## src/rtl/random_array_loader.sv

```systemverilog
// random_array_loader
//   Samples a W-bit pseudo-random stream and fills an N-entry array with it.
//   SKIP valid samples are discarded between accepted samples. The finished
//   array is held stable until the next start request.
//
//   Optional build macro: UNIQUE_VALUES_EN. When defined, a sample that
//   matches an entry already written is rejected, so the finished array
//   holds N distinct values.
//
// Ports:
//   clk        in   system clock (posedge)
//   rst        in   synchronous reset, active-low
//   start      in   request a new fill (ignored while filling)
//   rand_in    in   W-bit random value
//   rand_valid in   rand_in valid this cycle
//   array_flat out  N*W packed array; entry i at [i*W +: W]
//   wr_idx     out  entries written so far (0..N)
//   busy       out  high while filling
//   done       out  one-cycle pulse on the cycle the array becomes complete
//   ready      out  high while a complete array is held
module random_array_loader #(
  parameter int N    = 6,
  parameter int W    = 4,
  parameter int SKIP = 2
) (
  input  logic                       clk,
  input  logic                       rst,
  input  logic                       start,
  input  logic [W-1:0]               rand_in,
  input  logic                       rand_valid,
  output logic [N*W-1:0]             array_flat,
  output logic [$clog2(N+1)-1:0]     wr_idx,
  output logic                       busy,
  output logic                       done,
  output logic                       ready
);

  localparam int IW = $clog2(N + 1);
  localparam logic [3:0] SKIP_LD = 4'(SKIP);

  typedef enum logic [1:0] {
    IDLE = 2'd0,
    FILL = 2'd1,
    HOLD = 2'd2
  } state_t;

  state_t          state_q, state_d;
  logic [N*W-1:0]  array_q, array_d;
  logic [IW-1:0]   wr_idx_q, wr_idx_d;
  logic [3:0]      skip_q, skip_d;
  logic            busy_q, busy_d;
  logic            done_q, done_d;
  logic            ready_q, ready_d;

  logic [IW-1:0]   idx_inc;
  logic            dup;

  assign idx_inc = wr_idx_q + IW'(1);

`ifdef UNIQUE_VALUES_EN
  // Compare the incoming sample against every entry already written.
  logic [N-1:0] match;
  for (genvar gi = 0; gi < N; gi++) begin : g_match
    assign match[gi] = (IW'(gi) < wr_idx_q) && (array_q[gi*W +: W] == rand_in);
  end
  assign dup = |match;
`else
  assign dup = 1'b0;
`endif

  always_comb begin
    state_d  = state_q;
    array_d  = array_q;
    wr_idx_d = wr_idx_q;
    skip_d   = skip_q;
    busy_d   = busy_q;
    done_d   = 1'b0;
    ready_d  = ready_q;

    case (state_q)
      IDLE, HOLD: begin
        if (start) begin
          state_d  = FILL;
          array_d  = '0;
          wr_idx_d = '0;
          skip_d   = SKIP_LD;
          busy_d   = 1'b1;
          ready_d  = 1'b0;
        end
      end

      FILL: begin
        // start is deliberately not looked at here: a fill runs to completion.
        if (rand_valid) begin
          if (skip_q != 4'd0) begin
            skip_d = skip_q - 4'd1;
          end else begin
            // A rejected duplicate still costs a full skip interval.
            skip_d = SKIP_LD;
            if (!dup) begin
              for (int i = 0; i < N; i++) begin
                if (wr_idx_q == IW'(i)) begin
                  array_d[i*W +: W] = rand_in;
                end
              end
              wr_idx_d = idx_inc;
              if (idx_inc == IW'(N)) begin
                state_d = HOLD;
                done_d  = 1'b1;
                busy_d  = 1'b0;
                ready_d = 1'b1;
              end
            end
          end
        end
      end

      default: state_d = IDLE;
    endcase
  end

  always_ff @(posedge clk) begin
    if (!rst) begin
      state_q  <= IDLE;
      array_q  <= '0;
      wr_idx_q <= '0;
      skip_q   <= '0;
      busy_q   <= 1'b0;
      done_q   <= 1'b0;
      ready_q  <= 1'b0;
    end else begin
      state_q  <= state_d;
      array_q  <= array_d;
      wr_idx_q <= wr_idx_d;
      skip_q   <= skip_d;
      busy_q   <= busy_d;
      done_q   <= done_d;
      ready_q  <= ready_d;
    end
  end

  assign array_flat = array_q;
  assign wr_idx     = wr_idx_q;
  assign busy       = busy_q;
  assign done       = done_q;
  assign ready      = ready_q;

endmodule

```

## config.mk

```make
export PLATFORM = ihp-sg13g2
export DESIGN_NAME = random_array_loader
export DESIGN_NICKNAME = d
export VERILOG_FILES = /design/src/rtl/random_array_loader.sv
export SDC_FILE = /design/constraint.sdc
export NUM_CORES = 1
export LEC_CHECK = 0
export BUFFER_PORTS_ARGS = -buffer_cell sg13g2_buf_2
export CAP_MARGIN = 15
export CORE_AREA = 24 24 123 126
export CTS_BUF_LIST = sg13g2_buf_8
export CTS_CLUSTER_DIAMETER = 40
export DETAILED_ROUTE_END_ITERATION = 12
export DIE_AREA = 0 0 147 150
export GPL_ROUTABILITY_DRIVEN = 0
export PLACE_DENSITY = 0.58
export SETUP_SLACK_MARGIN = 0.2
export SYNTH_ARGS = -nofsm -noshare
export SYNTH_HDL_FRONTEND = slang
export SYNTH_SLANG_ARGS = --single-unit
```

## constraint.sdc

```tcl
create_clock -name clk -period 1.2 [get_ports clk]
set_input_delay 0.06 -clock clk [delete_from_list [all_inputs] [get_ports clk]]
set_output_delay 0.06 -clock clk [all_outputs]
set_load 0.02 [all_outputs]
```

## ihp-sg13g2_excerpts/config.mk

```make
# From ihp-sg13g2/config.mk (excerpt)
# The design's config.mk overrides what is set with ?=.
export DONT_USE_CELLS += \
sg13g2_lgcp_1 \
sg13g2_sighold \
sg13g2_slgcp_1 \
sg13g2_dfrbp_2
export IO_PLACER_V ?= Metal2
export IO_PLACER_H ?= Metal3
export CORE_MARGIN ?= 17.5
export PLACE_DENSITY ?= 0.65
export MIN_ROUTING_LAYER    ?= Metal2
export MAX_ROUTING_LAYER    ?= Metal5
```

## ihp-sg13g2_excerpts/tech.lef

```lef
# From ihp-sg13g2/lef/sg13g2_tech.lef (excerpt)
LAYER Metal1
  TYPE ROUTING ;
  DIRECTION HORIZONTAL ;
  PITCH 0.42 ;
  WIDTH 0.16 ;
END Metal1
LAYER Metal2
  TYPE ROUTING ;
  DIRECTION VERTICAL ;
  PITCH 0.48 ;
  WIDTH 0.20 ;
END Metal2
LAYER Metal3
  TYPE ROUTING ;
  DIRECTION HORIZONTAL ;
  PITCH 0.42 ;
  WIDTH 0.20 ;
END Metal3
LAYER Metal4
  TYPE ROUTING ;
  DIRECTION VERTICAL ;
  PITCH 0.48 ;
  WIDTH 0.20 ;
END Metal4
LAYER Metal5
  TYPE ROUTING ;
  DIRECTION HORIZONTAL ;
  PITCH 0.42 ;
  WIDTH 0.20 ;
END Metal5
# From ihp-sg13g2/lef/sg13g2_stdcell.lef (excerpt)
SITE CoreSite
  CLASS CORE ;
  SIZE 0.48 BY 3.78 ;
END CoreSite
```

## ihp-sg13g2_excerpts/setRC.tcl

```tcl
# From ihp-sg13g2/setRC.tcl (excerpt)
# kohm/um and pF/um, for estimates until the routed wires are extracted.
set_layer_rc -layer Metal2 -resistance 2.53519E-03 -capacitance 1.69121E-04
set_layer_rc -layer Metal3 -resistance 1.54329E-03 -capacitance 1.82832E-04
set_layer_rc -layer Metal4 -resistance 6.31424E-04 -capacitance 1.66454E-04
set_layer_rc -layer Metal5 -resistance 6.84051E-04 -capacitance 8.57431E-05
set_wire_rc -signal -resistance 2.07259E-03 -capacitance 1.73072E-04
set_wire_rc -clock -resistance 2.48603E-03 -capacitance 1.44812E-04
```

## ihp-sg13g2_excerpts/cells.lib

```liberty
/* Excerpt of the cell library that the flow read, with its values unchanged. It holds, for a
   selection of cell families, the type with the most instances after synthesis (run 1). It also
   covers part of the worst setup path after layout (run 1). Delay tables are given for some arcs of
   that path. Other cells, attributes and tables are omitted. */
/* ihp-sg13g2/lib/sg13g2_stdcell_typ_1p20V_25C.lib */
library (sg13g2_stdcell_typ_1p20V_25C) {
  delay_model : table_lookup;
  capacitive_load_unit (1,pf);
  leakage_power_unit : "1pW";
  time_unit : "1ns";
  voltage_unit : "1V";
  nom_temperature : 25;
  nom_voltage : 1.2;
  operating_conditions (sg13g2_stdcell_typ_1p20V_25C) {
    process : 1;
    temperature : 25;
    voltage : 1.2;
  }
  lu_table_template (TIMING_DELAY_7x7ds1) {
    variable_1 : input_net_transition;
    variable_2 : total_output_net_capacitance;
  }
  cell (sg13g2_buf_8) {
    area : 23.5872;
    pin (X) {
      direction : "output";
      function : "A";
      timing () {
        related_pin : "A";
        timing_sense : positive_unate;
        timing_type : combinational;
        cell_fall (TIMING_DELAY_7x7ds1) {
          index_1 ("0.0186, 0.0966, 0.174, 0.3294, 0.6408, 1.263, 2.5074");
          index_2 ("0.001, 0.1872, 0.312, 0.5184, 0.864, 1.44, 2.4");
          values ( \
            "0.0630408, 0.128584, 0.164302, 0.222447, 0.319423, 0.480942, 0.749679", \
            "0.100198, 0.166951, 0.202729, 0.260967, 0.357986, 0.519298, 0.787991", \
            "0.124937, 0.193854, 0.229647, 0.287936, 0.384826, 0.546217, 0.814808", \
            "0.160674, 0.234479, 0.270332, 0.328381, 0.425315, 0.58644, 0.855168", \
            "0.209615, 0.292884, 0.329405, 0.386781, 0.483137, 0.643491, 0.912004", \
            "0.270826, 0.368124, 0.405768, 0.465241, 0.5607, 0.720198, 0.98756", \
            "0.347584, 0.465706, 0.509064, 0.569767, 0.666411, 0.82741, 1.09411" \
          );
        }
      }
    }
    pin (A) {
      direction : "input";
      capacitance : 0.00856578;
      rise_capacitance : 0.00870885;
      fall_capacitance : 0.00842272;
    }
  }
  cell (sg13g2_dfrbpq_1) {
    area : 48.9888;
    cell_leakage_power : 510.516;
    pin (Q) {
      direction : "output";
      function : "IQ";
      timing () {
        related_pin : "CLK";
        timing_sense : non_unate;
        timing_type : rising_edge;
        cell_fall (TIMING_DELAY_7x7ds1) {
          index_1 ("0.0186, 0.0966, 0.174, 0.3294, 0.6408, 1.263, 2.5074");
          index_2 ("0.001, 0.0234, 0.039, 0.0648, 0.108, 0.18, 0.3");
          values ( \
            "0.154285, 0.209118, 0.243731, 0.300859, 0.396453, 0.555453, 0.820278", \
            "0.191894, 0.246853, 0.281603, 0.338701, 0.434144, 0.593605, 0.857955", \
            "0.217177, 0.272107, 0.306819, 0.363899, 0.459339, 0.618299, 0.883161", \
            "0.253708, 0.308658, 0.343414, 0.400468, 0.495945, 0.654813, 0.919667", \
            "0.304544, 0.359502, 0.394272, 0.451322, 0.546755, 0.705678, 0.97054", \
            "0.373717, 0.428682, 0.463415, 0.520528, 0.615938, 0.774976, 1.03977", \
            "0.460282, 0.51517, 0.549932, 0.607023, 0.702482, 0.861511, 1.12629" \
          );
        }
      }
    }
    pin (CLK) {
      direction : "input";
      capacitance : 0.00276968;
      rise_capacitance : 0.00296935;
      fall_capacitance : 0.00253673;
    }
    pin (D) {
      direction : "input";
      capacitance : 0.00141962;
      rise_capacitance : 0.00140953;
      fall_capacitance : 0.00142972;
    }
    pin (RESET_B) {
      direction : "input";
      capacitance : 0.00508666;
      rise_capacitance : 0.00509659;
      fall_capacitance : 0.00507838;
    }
    ff (IQ,IQN) {
      clear : "RESET_B'";
      clocked_on : "CLK";
      next_state : "D";
    }
  }
  cell (sg13g2_inv_1) {
    area : 5.4432;
    cell_leakage_power : 63.0032;
    pin (Y) {
      direction : "output";
      function : "!(A)";
    }
    pin (A) {
      direction : "input";
      capacitance : 0.00286745;
      rise_capacitance : 0.0029192;
      fall_capacitance : 0.00281571;
    }
  }
  cell (sg13g2_nand2_1) {
    area : 7.2576;
    cell_leakage_power : 81.2456;
    pin (Y) {
      direction : "output";
      function : "!(A*B)";
    }
    pin (A) {
      direction : "input";
      capacitance : 0.00288593;
      rise_capacitance : 0.00292764;
      fall_capacitance : 0.00284422;
    }
    pin (B) {
      direction : "input";
      capacitance : 0.00297812;
      rise_capacitance : 0.00309603;
      fall_capacitance : 0.0028602;
    }
  }
  cell (sg13g2_nand3_1) {
    area : 9.072;
    pin (Y) {
      direction : "output";
      function : "!(A*B*C)";
      timing () {
        related_pin : "C";
        timing_sense : negative_unate;
        timing_type : combinational;
        cell_fall (TIMING_DELAY_7x7ds1) {
          index_1 ("0.0186, 0.0966, 0.174, 0.3294, 0.6408, 1.263, 2.5074");
          index_2 ("0.001, 0.0234, 0.039, 0.0648, 0.108, 0.18, 0.3");
          values ( \
            "0.0571511, 0.192513, 0.285443, 0.439264, 0.696317, 1.12471, 1.839", \
            "0.0828929, 0.223763, 0.317191, 0.471129, 0.728545, 1.15743, 1.87152", \
            "0.099889, 0.250183, 0.344842, 0.499122, 0.756678, 1.18554, 1.8998", \
            "0.123249, 0.295429, 0.395541, 0.55316, 0.811579, 1.24064, 1.95658", \
            "0.153729, 0.37037, 0.482429, 0.65214, 0.919915, 1.35218, 2.06685", \
            "0.191117, 0.4857, 0.621321, 0.817591, 1.11162, 1.56554, 2.29138", \
            "0.248953, 0.650458, 0.832689, 1.07665, 1.42319, 1.93123, 2.70611" \
          );
        }
      }
    }
    pin (A) {
      direction : "input";
      capacitance : 0.00287977;
      rise_capacitance : 0.00291574;
      fall_capacitance : 0.0028438;
    }
    pin (B) {
      direction : "input";
      capacitance : 0.00300949;
      rise_capacitance : 0.00311491;
      fall_capacitance : 0.00290407;
    }
    pin (C) {
      direction : "input";
      capacitance : 0.00297917;
      rise_capacitance : 0.00310025;
      fall_capacitance : 0.00285809;
    }
  }
  cell (sg13g2_o21ai_1) {
    area : 9.072;
    cell_leakage_power : 126.64;
    pin (Y) {
      direction : "output";
      function : "!((A1+A2)*B1)";
    }
    pin (A1) {
      direction : "input";
      capacitance : 0.00337155;
      rise_capacitance : 0.00346418;
      fall_capacitance : 0.00327892;
    }
    pin (A2) {
      direction : "input";
      capacitance : 0.0033406;
      rise_capacitance : 0.00352754;
      fall_capacitance : 0.00315366;
    }
    pin (B1) {
      direction : "input";
      capacitance : 0.00320963;
      rise_capacitance : 0.00329962;
      fall_capacitance : 0.00311964;
    }
  }
}
```

Word-level counts from Yosys, hierarchy flattened
Index checks and enable logic that the tools add are counted.
Storage, ports and cells
  register bits: 36
  bits of input ports: 8
  output and inout bits: 30
  word-level logic and storage cells: 85
Cells by class
  $add $sub $neg: 2
  equality and inequality tests: 18
  mux-type cells: 34
  bitwise gates (word level): 3
  reductions and logical operators: 16
Operator list (count)
  $mux W24: 3
  $pmux W24 S2: 1
  $mux W4: 9
  $reduce_and A5 Y1: 7
  $ne A2 B2 Y1 const B: 10
  $eq A3 B3 Y1 const B: 3
  $mux W1: 9
  $mux W3: 3
  $mux W2: 4
  $pmux W4 S2: 1
  $reduce_and A4 Y1: 2
  $eq A3 B2 Y1 const B: 2
  $pmux W3 S2: 1
  $pmux W1 S2: 2
  $pmux W2 S2: 1
  $reduce_bool A4 Y1: 1
  $reduce_or A4 Y1: 1
  $sub A4 B1 Y4 const B: 1
  $add A3 B1 Y3 const B: 1
  $eq A3 B1 Y1 const B: 1
  $logic_not A3 Y1: 1
  $not A1 Y1: 3
  $reduce_and A3 Y1: 1
  $eq A2 B1 Y1 const B: 1
  4 further kinds: 4

Logic depth before layout (Yosys ltp)
Gate-level depths: netlist (run 1).
  word-level depth: 6
  gate-level depth with buffers: 6
  depth with buffers taken out: 4

Worst setup path before layout (run 1)
OpenSTA, ideal clock, no wires.
  path type: register to register
  start: register skip_q[0]
  end: register ready_q, in the netlist ready
  library setup time: 0.123 ns
  arrival time: 0.961 ns
  required time: 1.077 ns
  path slack: 0.116 ns
  cell stages (with the launch flop): 5
  path buffers: 0
  clock period less this slack: 1.084 ns
  path through: dfrbpq_1 > nor4_2 > nand3_1 > a21o_1 > a21oi_2
Between the ends
  word-level cells in the longest chain between the ends: 3
RTL lines
  start, declared: RTL line 50  | logic [3:0] skip_q, skip_d;
  start signal, assigned: RTL line 135  | skip_q <= skip_d;
  $reduce_bool A4 Y1: RTL line 95  | if (skip_q != 4'd0) begin
  $ne A2 B2 Y1 (no line)
  $reduce_and A5 Y1 (no line)
  end signal, assigned: RTL line 138  | ready_q <= ready_d;
  end, declared: RTL line 53  | logic ready_q, ready_d;
No other way between the ends.
A chain may end at the register's enable or synchronous reset.

Worst setup path in the final report (run 1)
  start: register state_q[1]
  end: register array_q[4], in the netlist array_flat[4]
Between the ends
  word-level cells in the longest chain between the ends: 4
  elaborated cells between the ends (all ways): 11
  classes of those cells: eq/ne (6); mux (1); reduce/logical (4)
RTL lines
  start, declared: RTL line 47  | state_t state_q, state_d;
  start signal, assigned: RTL line 132  | state_q <= state_d;
  $eq A2 B2 Y1 or $logic_not A2 Y1 (tied branches): RTL line 80  | case (state_q)
  $reduce_or A2 Y1: RTL line 80
  $ne A2 B2 Y1 (no line) or $reduce_bool A2 Y1 (tied branches)
  $reduce_and A5 Y1 (no line)
  end signal, assigned: RTL line 133  | array_q <= array_d;
  end, declared: RTL line 48  | logic [N*W-1:0] array_q, array_d;
Parallel ways exist; a longest one is shown, timed or not.

Cells and area after synthesis (run 1), for the excerpt's cell types
Cells by type
  dfrbpq_1: count 36, area 1763.6 um2
  nand2_1: count 31, area 225.0 um2
  o21ai_1: count 24, area 217.7 um2
  nand3_1: count 22, area 199.6 um2
  inv_1: count 12, area 65.3 um2
  other types (23): count 82, area 832.7 um2
  all cells: count 207, area 3303.9 um2

Slew, load and delay along the final worst setup path (run 1)
Extracted parasitics: loads include the wires, and delays are computed at the effective capacitance, not at the whole load.
Start of the path
  path type: register to register
  clock arrival at the launching flip-flop: 0.1715 ns
Arcs
  dfrbpq_1: arc CLK->Q, edge in and out rise->fall, wire delay to the input 0.0000 ns, input transition 0.0266 ns, fanout 4, load 0.0178 pF, cell delay 0.1992 ns, output arrival 0.3707 ns
  nand3b_1: arc A_N->Y, edge in and out fall->fall, wire delay to the input 0.0002 ns, input transition 0.0625 ns, fanout 2, load 0.0109 pF, cell delay 0.1548 ns, output arrival 0.5256 ns
  and2_2: arc A->X, edge in and out fall->fall, wire delay to the input 0.0001 ns, input transition 0.1143 ns, fanout 6, load 0.0404 pF, cell delay 0.1693 ns, output arrival 0.6951 ns
  buf_2: arc A->X, edge in and out fall->fall, wire delay to the input 0.0011 ns, input transition 0.0779 ns, fanout 5, load 0.0278 pF, cell delay 0.1248 ns, output arrival 0.8211 ns
  buf_8: arc A->X, edge in and out fall->fall, wire delay to the input 0.0005 ns, input transition 0.0553 ns, fanout 8, load 0.0356 pF, cell delay 0.0926 ns, output arrival 0.9141 ns
  nand3_1: arc C->Y, edge in and out fall->rise, wire delay to the input 0.0009 ns, input transition 0.0291 ns, fanout 1, load 0.0052 pF, cell delay 0.0478 ns, output arrival 0.9628 ns
  nand3_1: arc C->Y, edge in and out rise->fall, wire delay to the input 0.0000 ns, input transition 0.0556 ns, fanout 1, load 0.0048 pF, cell delay 0.0930 ns, output arrival 1.0559 ns
At the end point
  arrival time: 1.0560 ns
  required time: 1.2438 ns
  path slack: 0.1879 ns

==> results.yml, run 1 <==
logic_synthesis:
  post_synth.cell_area_avg_sq_um: 16.0
  synthesis.area_sq_um: 3300
  yosys_warnings: 1
  synthTopCellsByArea: "dfrbpq_1 53%, nand2_1 6.8%, o21ai_1 6.6%"
  ys_seq_elements: 36
  ys_seq_area_share_pct: 53.4
  ys.flop_type: "dfrbpq_1"
  synthTopCellsByCount: "36 x dfrbpq_1, 31 x nand2_1, 24 x o21ai_1"
  synth_top_cell_by_area: "dfrbpq_1"
  yosysMostFrequentCell: "dfrbpq_1"
  synth_top_area_share_pct: 53.4
  syn_inst: 207
  yosysUniqueCellTypes: 28
setup_path:
  crit_fanout: 8
  end_kind: "flip-flop"
  critical_path_required_ps: 1240
  r2r_end: "array_flat[4]"
  r2r_start: "state_q[1]"
  worstSetupStartpoint: "state_q[1]"
  start_kind: "flip-flop"
  reg2reg_slack_ps: 190
  critPathKind: "flip-flop to flip-flop"
  r2r_cells: 6
  endpoint: "array_flat[4]"
  arrival_ps: 1060
timing:
  tns_ps: 0
  period_minus_slack_ps: 1010
  clock.fmax_ghz: 0.988
  skew_ps: 3.14
  slew_viol_final: 0
  hold_viol: 0
  hold_slack_ps: 121
  relSlewSlack_pct: 92.7
  setup_viol: 0
  worst_slew_pin_slew_ps: 184
  setup_ws_ps: 188
  finalCritPeriodShare_pct: 84.3
  drv_fanout: 0
  rsz0062_at_grt: "true"
die:
  n_tap_cell: 0
  die_area_sq_um: 22100
  rows: 26
  ioPinCount: 38
  initial_core_util_pct: 34.0
  die_y_um: 150
  fp.coreArea_sq_um: 9720
  die_w_um: 147
final_layout:
  syn_to_final_growth_pct: 36.6
  multi_input_area_sq_um: 1450
  fin_nets: 329
  final_util_pct: 46.4
  fin_area_sq_um: 4510
  register_area_sq_um: 1770
  insertedDiodeCount: 0
  drive_gt1_share_pct: 26.6
  fillCellCount: 609
clock_network:
  clk_latency_ps: 170
  cts_buffers: 9
  cts-root-buf: "buf_8"
  cts_tree: "built"
  clock_path_buffers: 2
  hold_buffers: 0
  cts_max_level: 3
  clkSinkCount: 36
  cts.clk_slew.worst_paths_ps: 30
route:
  wire_per_inst_um: 22.5
  drc: 0
  postRouteAntennaNets: 0
  drt_first_pass_iters: 4
  vias: 1801
  wl_um: 7270
  drt_iter0_drc: 141
  routed_via_density: 5.58
job:
  max_cap_violations: 0
global_routing:
  grt_pass1_wl_um: 11100
  overflow: 0
  grt_max_degree: 9
  grt_pass1_vias: 1832
  grt_usage_pct: 4.56
  antenna_found_initial: 0
power:
  sw_frac_of_total_pct: 17.0
  intPower_mw: 2.29
  seqPwrFrac_pct: 59.9
  vdd_drop_max_uv: 4110
  power_switching_mw: 0.471
  power_frac_clock_pct: 32.1
  leakage_nw: 345
  p_comb_share_pct: 8.0
  p_per_area_nw_per_um2: 613
placement:
  placed_area_sq_um: 4050
  port_buffers: 37
  hpwl_um: 5350
  place_ws_ps: 35.6
status:
  status: "finished clean"
hold_path:
  hold_path_class: "input port to flip-flop"
kinds of logic after synthesis:
| family | share of synthesized area (%) |
|---|---|
| AOI/OAI and AO/OA | 10.6 |
| xor gates and xnor gates | 0.439 |
| buffers and inverters | 4.45 |
| DFF | 53.4 |
| other | 0.220 |
| and+or+nand+nor | 30.9 |
placed cells by master (no fill, tap or decap):
cell / n
and3_1: 1
dfrbpq_2: 5
nor2b_2: 2
and2_2: 1
nand3_1: 22
and4_2: 4
nor3_2: 2
a21o_1: 1
a221oi_1: 1
nand2_2: 5
o21ai_1: 24
nand3b_1: 1
nand2b_1: 2
xnor2_1: 1
a22oi_1: 2
a21oi_2: 4
nor4_2: 2
inv_1: 16
nand2_1: 26
and2_1: 4
or2_1: 9
nor2_1: 7
nor4_1: 2
and3_2: 1
nor2b_1: 1
a21oi_1: 4
or4_1: 2
nand4_1: 13
buf_2: 46
buf_1: 28
buf_4: 1
dfrbpq_1: 31
tiehi: 36
nor3_1: 3
buf_8: 13
power groups by stage:
stage	sequential, mW	combinational [mW]	clock (mW)
final	1.66	0.221	0.888
after global routing	1.66	0.246	0.953
after CTS	1.66	0.203	0.907
after detailed placement	1.67	0.183	0
after global placement	1.67	0.183	0
after floorplan	1.67	0.102	0
how the worst min path moves through the flow:
stage	startpoint	end	slack, ps	cells after the start
after floorplan	rst	done	190	2
after global placement	array_flat[17]	array_flat[17]	290	2
after detailed placement	array_flat[10]	array_flat[10]	290	2
after CTS	start	state_q[1]	110	3
after global routing	start	state_q[1]	120	3
final	start	state_q[1]	120	3
area by class of cell:
class | instances | share of cell area [%]
clock inverters | 4 | 0.483
tie cells | 36 | 5.79
flip-flops and latches | 36 | 39.3
inverters | 12 | 1.45
clock buffers | 9 | 4.70
multi-input cells | 147 | 32.1
repair buffers | 79 | 16.2
per-stage QoR:
stage	cells	power, mW
5_1_grt	323	2.86
2_1_floorplan	242	1.78
3_5_place_dp	293	1.85
4_1_cts	315	2.77
3_3_place_gp	293	1.85
6_report	323	2.77
state kept, by name, indices dropped and copies added, names as in the netlist:
name,cells
state_q,2
skip_q,4
done,1
busy,1
array_flat,24
wr_idx,3
ready,1
critical path, cell delays in order, from the launching register on:
cell      delay, ps
dfrbpq_1        200
nand3b_1        150
and2_2          170
buf_2           120
buf_8            90
nand3_1          50
nand3_1          90
routing by layer:
metal | track usage, % | routed length (um) | share of wire, %
Metal2 | 11.1 | 3730 | 51
Metal4 | 0 | 244 | 3.4
Metal5 | 0 | 0 | 0
Metal3 | 7.56 | 3290 | 45
what timing repair did:
| action | 4_1_cts | 5_1_grt |
|---|---|---|
| gates resized for setup | 12 | 19 |
| pin swaps | 6 | 19 |
| endpoints found under the setup margin | 27 | 31 |
| setup buffers | 9 | 8 |
(Power assumes the default switching activity.)
==> inputs of run 2 (changes only) <==
--- a/config.mk
+++ b/config.mk
@@ -13,7 +13,7 @@
 export DETAILED_ROUTE_END_ITERATION = 12
 export DIE_AREA = 0 0 147 150
 export GPL_ROUTABILITY_DRIVEN = 0
-export PLACE_DENSITY = 0.58
+export PLACE_DENSITY = 0.6
 export SETUP_SLACK_MARGIN = 0.2
 export SYNTH_ARGS = -nofsm -noshare
 export SYNTH_HDL_FRONTEND = slang
==> constraint.sdc (replaced) <==
create_clock -name clk -period 0.8 [get_ports clk]
set_input_delay 0.04 -clock clk [delete_from_list [all_inputs] [get_ports clk]]
set_output_delay 0.04 -clock clk [all_outputs]
set_load 0.02 [all_outputs]
==> run 2 against run 1 <==
Net effect:
- the run now ends with setup timing unresolved
- highest routed layer unchanged
- register-to-register slack worse by 400 ps
- sequential share of layout area shrank 3.0 points
- power up 54%
- wire length up 0.83%
- combinational power is 77% higher
- final area rose by 8.7%
==> results.yml, run 2 (synthesis gave the netlist of run 1 again) <==
setup_path:
  arrival_ps: 1060
  critical_path_required_ps: 850
  crit_fanout: 4
  critPathKind: "flip-flop to flip-flop"
  end_kind: "flip-flop"
  start_kind: "flip-flop"
die:
  die_area_sq_um: 22100
  fp.coreArea_sq_um: 9720
  rows: 26
  ioPinCount: 38
  die_w_um: 147
  die_y_um: 150
  n_tap_cell: 0
  initial_core_util_pct: 34.0
timing:
  slew_viol_final: 0
  finalCritPeriodShare_pct: 126
  rsz0062_at_grt: "true"
  relSlewSlack_pct: 91.6
  tns_ps: -5460
  period_minus_slack_ps: 1010
  setup_viol: 36
  hold_viol: 0
  clock.fmax_ghz: 0.988
  drv_fanout: 0
  setup_ws_ps: -212
  worst_slew_pin_slew_ps: 211
  skew_ps: 3.75
final_layout:
  final_common_cell: "buf_2"
  syn_to_final_growth_pct: 48.5
  largest_reg_flops: 24
  fin_nets: 347
  register_area_sq_um: 1780
  drive_gt1_share_pct: 32.0
  multi_input_area_sq_um: 1480
  fillCellCount: 579
  most-common-layout-cells: "50 x buf_2, 36 x tiehi, 31 x nand2_1"
  insertedDiodeCount: 0
route:
  vias: 1826
  drt_first_pass_iters: 4
  routed_via_density: 5.31
  drt_iter0_drc: 115
  dr_wl_metal3_um: 3190
  drc: 0
  wl_metal2_um: 3950
  routed-wl-metal4_um: 181
  postRouteAntennaNets: 0
  wl_um: 7330
  wire_per_inst_um: 21.3
clock_network:
  cts_tree: "built"
  cts_max_level: 3
  clock_path_buffers: 2
  hold_buffers: 0
  cts-root-buf: "buf_8"
  clkSinkCount: 36
  cts.clk_slew.worst_paths_ps: 30
  clk_latency_ps: 170
  cts_buffers: 9
placement:
  hpwl_um: 5730
  place_ws_ps: -207
  port_buffers: 37
global_routing:
  overflow: 0
  grt_max_degree: 9
  antenna_found_initial: 0
  grt_usage_pct: 4.77
  grt_pass1_vias: 1902
  grt_pass1_wl_um: 11500
job:
  max_cap_violations: 0
power:
  p_per_area_nw_per_um2: 866
  vdd_drop_max_uv: 8660
  leakage_nw: 330
  p_total_mw: 4.25
hold_path:
  hold_path_class: "input port to flip-flop"
status:
  violations: "setup timing"
  status: "finished with violations"
==> run 2: final timing paths <==
| kind | from | cells after the start | end | slack [ps] |
|---|---|---|---|---|
| setup / recovery | skip_q[1] | 6 | array_flat[21] | -210 |
| hold / removal | start | 3 | state_q[1] | 100 |
| setup reg to reg | skip_q[1] | 6 | array_flat[21] | -210 |
| hold reg to reg | array_flat[3] | 2 | array_flat[3] | 290 |
==> run 2: critical path, stage by stage (launching register included) <==
cell and delay, ps:
dfrbpq_2 190, nor4_2 170, buf_2 140, nand3_1 90, buf_4 110, a21oi_2 110, o21ai_1 90
==> run 2: routing by layer <==
metal / vias to the layer above / track usage [%] / part of all wire, %
Metal5: - / 0 / 0
Metal4: 0 / 0.128 / 2.5
Metal3: 23 / 7.42 / 44
Metal2: 813 / 12.2 / 54
Metal1: 990 / - / -
==> run 2: where the power goes <==
part           switching, mW  internal (mW)
Combinational          0.213          0.177
Clock                  0.520          0.851
Sequential            0.0119           2.47
Total                  0.745           3.50
==> run 2: what timing repair did <==
action,4_1_cts,5_1_grt
hold endpoints to repair,0,0
gates resized for setup,28,9
pin swaps,18,20
setup buffers,5,1
endpoints found under the setup margin,38,39
==> run 2: per-stage QoR <==
step / util, % / hold slack [ps] / cells / area, sq um
after floorplan: - / 172 / 242 / 3680
after global placement: 44.9 / 271 / 322 / 4360
after detailed placement: 44.9 / 278 / 322 / 4360
after CTS: 49.7 / 96.8 / 343 / 4830
after global routing: 50.5 / 104 / 344 / 4910
final: 50.5 / 105 / 344 / 4910
==> run 2: area by class of cell <==
type                       count  share of cell area (%)
multi-input combinational    147                    30.1
inverter                      12                    1.33
clock buffer                   9                    4.33
timing repair buffer          97                    21.8
tie                           36                    5.33
clock inverter                 7                   0.777
sequential                    36                    36.3
==> inputs of run 3 (changes only) <==
--- a/config.mk
+++ b/config.mk
@@ -13,7 +13,7 @@
 export DETAILED_ROUTE_END_ITERATION = 12
 export DIE_AREA = 0 0 147 150
 export GPL_ROUTABILITY_DRIVEN = 0
-export PLACE_DENSITY = 0.6
+export PLACE_DENSITY = 0.58
 export SETUP_SLACK_MARGIN = 0.2
 export SYNTH_ARGS = -nofsm -noshare
 export SYNTH_HDL_FRONTEND = slang
==> run 3 against run 2 <==
Net effect:
- the flow still finishes with violations (setup timing)
- combinational power decreased by 3%
- non-clock buffer count increased by 5
- final cell count increased by 1.5%
- global-route usage increased by 0.13 points
- critical endpoint is now state_q[1]
==> results.yml, run 3 (synthesis gave the netlist of run 1 again) <==
status:
  status: "finished with violations"
  violations: "setup timing"
timing:
  worst_slew_pin_slew_ps: 231
  slew_viol_final: 0
  period_minus_slack_ps: 1010
  drv_fanout: 0
  hold_viol: 0
  setup_ws_ps: -206
  relSlewSlack_pct: 90.8
  rsz0062_at_grt: "true"
  finalCritPeriodShare_pct: 126
  skew_ps: 4.72
  clock.fmax_ghz: 0.994
  setup_viol: 36
power:
  vdd_drop_max_uv: 9630
  p_comb_share_pct: 8.9
  seqPwrFrac_pct: 58.7
  power_switching_mw: 0.747
  sw_frac_of_total_pct: 17.6
  intPower_mw: 3.49
  power_frac_clock_pct: 32.4
  leakage_nw: 324
  p_per_area_nw_per_um2: 862
setup_path:
  end_kind: "flip-flop"
  start_kind: "flip-flop"
  arrival_ps: 1060
  critical_path_required_ps: 860
  critPathKind: "flip-flop to flip-flop"
  r2r_end: "state_q[1]"
  reg2reg_slack_ps: -210
  crit_fanout: 4
  r2r_cells: 6
  r2r_start: "skip_q[3]"
route:
  postRouteAntennaNets: 0
  vias: 1844
  drt_first_pass_iters: 4
  drt_iter0_drc: 85
  wire_per_inst_um: 21.6
  wl_um: 7540
  drc: 0
  routed_via_density: 5.28
die:
  fp.coreArea_sq_um: 9720
  rows: 26
  n_tap_cell: 0
  ioPinCount: 38
  initial_core_util_pct: 34.0
  die_w_um: 147
  die_y_um: 150
  die_area_sq_um: 22100
clock_network:
  cts.clk_slew.worst_paths_ps: 30
  cts-root-buf: "buf_8"
  hold_buffers: 0
  cts_max_level: 3
  cts_tree: "built"
  clkSinkCount: 36
  clock_path_buffers: 2
  cts_buffers: 9
  clk_latency_ps: 170
placement:
  port_buffers: 37
  place_ws_ps: -195
  hpwl_um: 5770
final_layout:
  syn_to_final_growth_pct: 48.8
  fin_nets: 352
  insertedDiodeCount: 0
  largest_reg_flops: 24
  final_util_pct: 50.6
  drive_gt1_share_pct: 30.4
  final_common_cell: "buf_2"
  fillCellCount: 601
  most-common-layout-cells: "47 x buf_2, 40 x buf_1, 36 x tiehi"
global_routing:
  antenna_found_initial: 0
  grt_max_degree: 9
  grt_usage_pct: 4.90
  grt_pass1_wl_um: 11700
  overflow: 0
  grt_pass1_vias: 1870
hold_path:
  worstHoldPathCells: 3
  whs_endpoint: "state_q[1]"
  min-delay-start: "start"
  hold_path_class: "input port to flip-flop"
job:
  max_cap_violations: 0
## run 3: cell types whose count changed in the layout (fill, tap and decap cells not counted), moves of 2 or more
cell / change
a21oi_1: +2
a21oi_2: -2
buf_1: +10
buf_2: -3
nand2_1: -4
nand2_2: +4
## run 3: timing repair
| item | in CTS | in global routing |
|---|---|---|
| gates cloned | 0 | 0 |
| setup buffers | 3 | 10 |
| pin swaps | 16 | 10 |
| resized for setup | 32 | 8 |
| setup endpoints to repair | 39 | 39 |
## run 3: through the flow
stage | instances | instance area (sq um) | hold WS, ps | power, mW | setup TNS [ps]
floorplan | 242 | 3680 | 172 | 2.71 | -4440
global placement | 320 | 4310 | 271 | 2.81 | -4420
detailed placement | 320 | 4310 | 272 | 2.82 | -5020
CTS | 339 | 4760 | 84.7 | 4.25 | -4550
global route | 349 | 4920 | 93.4 | 4.42 | -7850
finish | 349 | 4920 | 93.1 | 4.24 | -5650
## run 3: critical path: stages (launching register included)
cell      delay (ps)
dfrbpq_2         190
nor4_2           200
buf_1            120
nand3_1           80
buf_4            100
nor3_2            90
or2_1            100
## run 3: cell type report
type / count / area (sq um) / share of cell area, %
sequential: 36 / 1780 / 36.2
multi-input combinational: 147 / 1480 / 30.1
timing repair buffer: 102 / 1080 / 21.9
tie: 36 / 261 / 5.32
clock buffer: 9 / 212 / 4.32
inverter: 12 / 65.3 / 1.33
clock inverter: 7 / 38.1 / 0.775
## run 3: worst max path at each step
stage | start | endpoint | slack [ps] | depth (start not counted)
final | skip_q[3] | state_q[1] | -210 | 6
after global routing | skip_q[3] | state_q[1] | -280 | 6
after CTS | skip_q[1] | array_flat[4] | -170 | 6
after detailed placement | skip_q[3] | array_flat[22] | -200 | 5
after global placement | skip_q[3] | array_flat[22] | -160 | 5
after floorplan | skip_q[3] | ready | -220 | 4
## run 3: metal layers
metal / track usage [%] / up-vias / wire length, um
Metal5: 0 / - / 0
Metal4: 0.0426 / 0 / 90
Metal3: 7.89 / 20 / 3430
Metal2: 12.2 / 826 / 4020
Metal1: - / 998 / -
## run 3: power groups by stage
stage	clock network [mW]	registers [mW]	logic, mW
3_5_place_dp	0	2.51	0.311
2_1_floorplan	0	2.52	0.196
3_3_place_gp	0	2.50	0.309
5_1_grt	1.52	2.49	0.418
4_1_cts	1.41	2.49	0.346
6_report	1.37	2.49	0.378
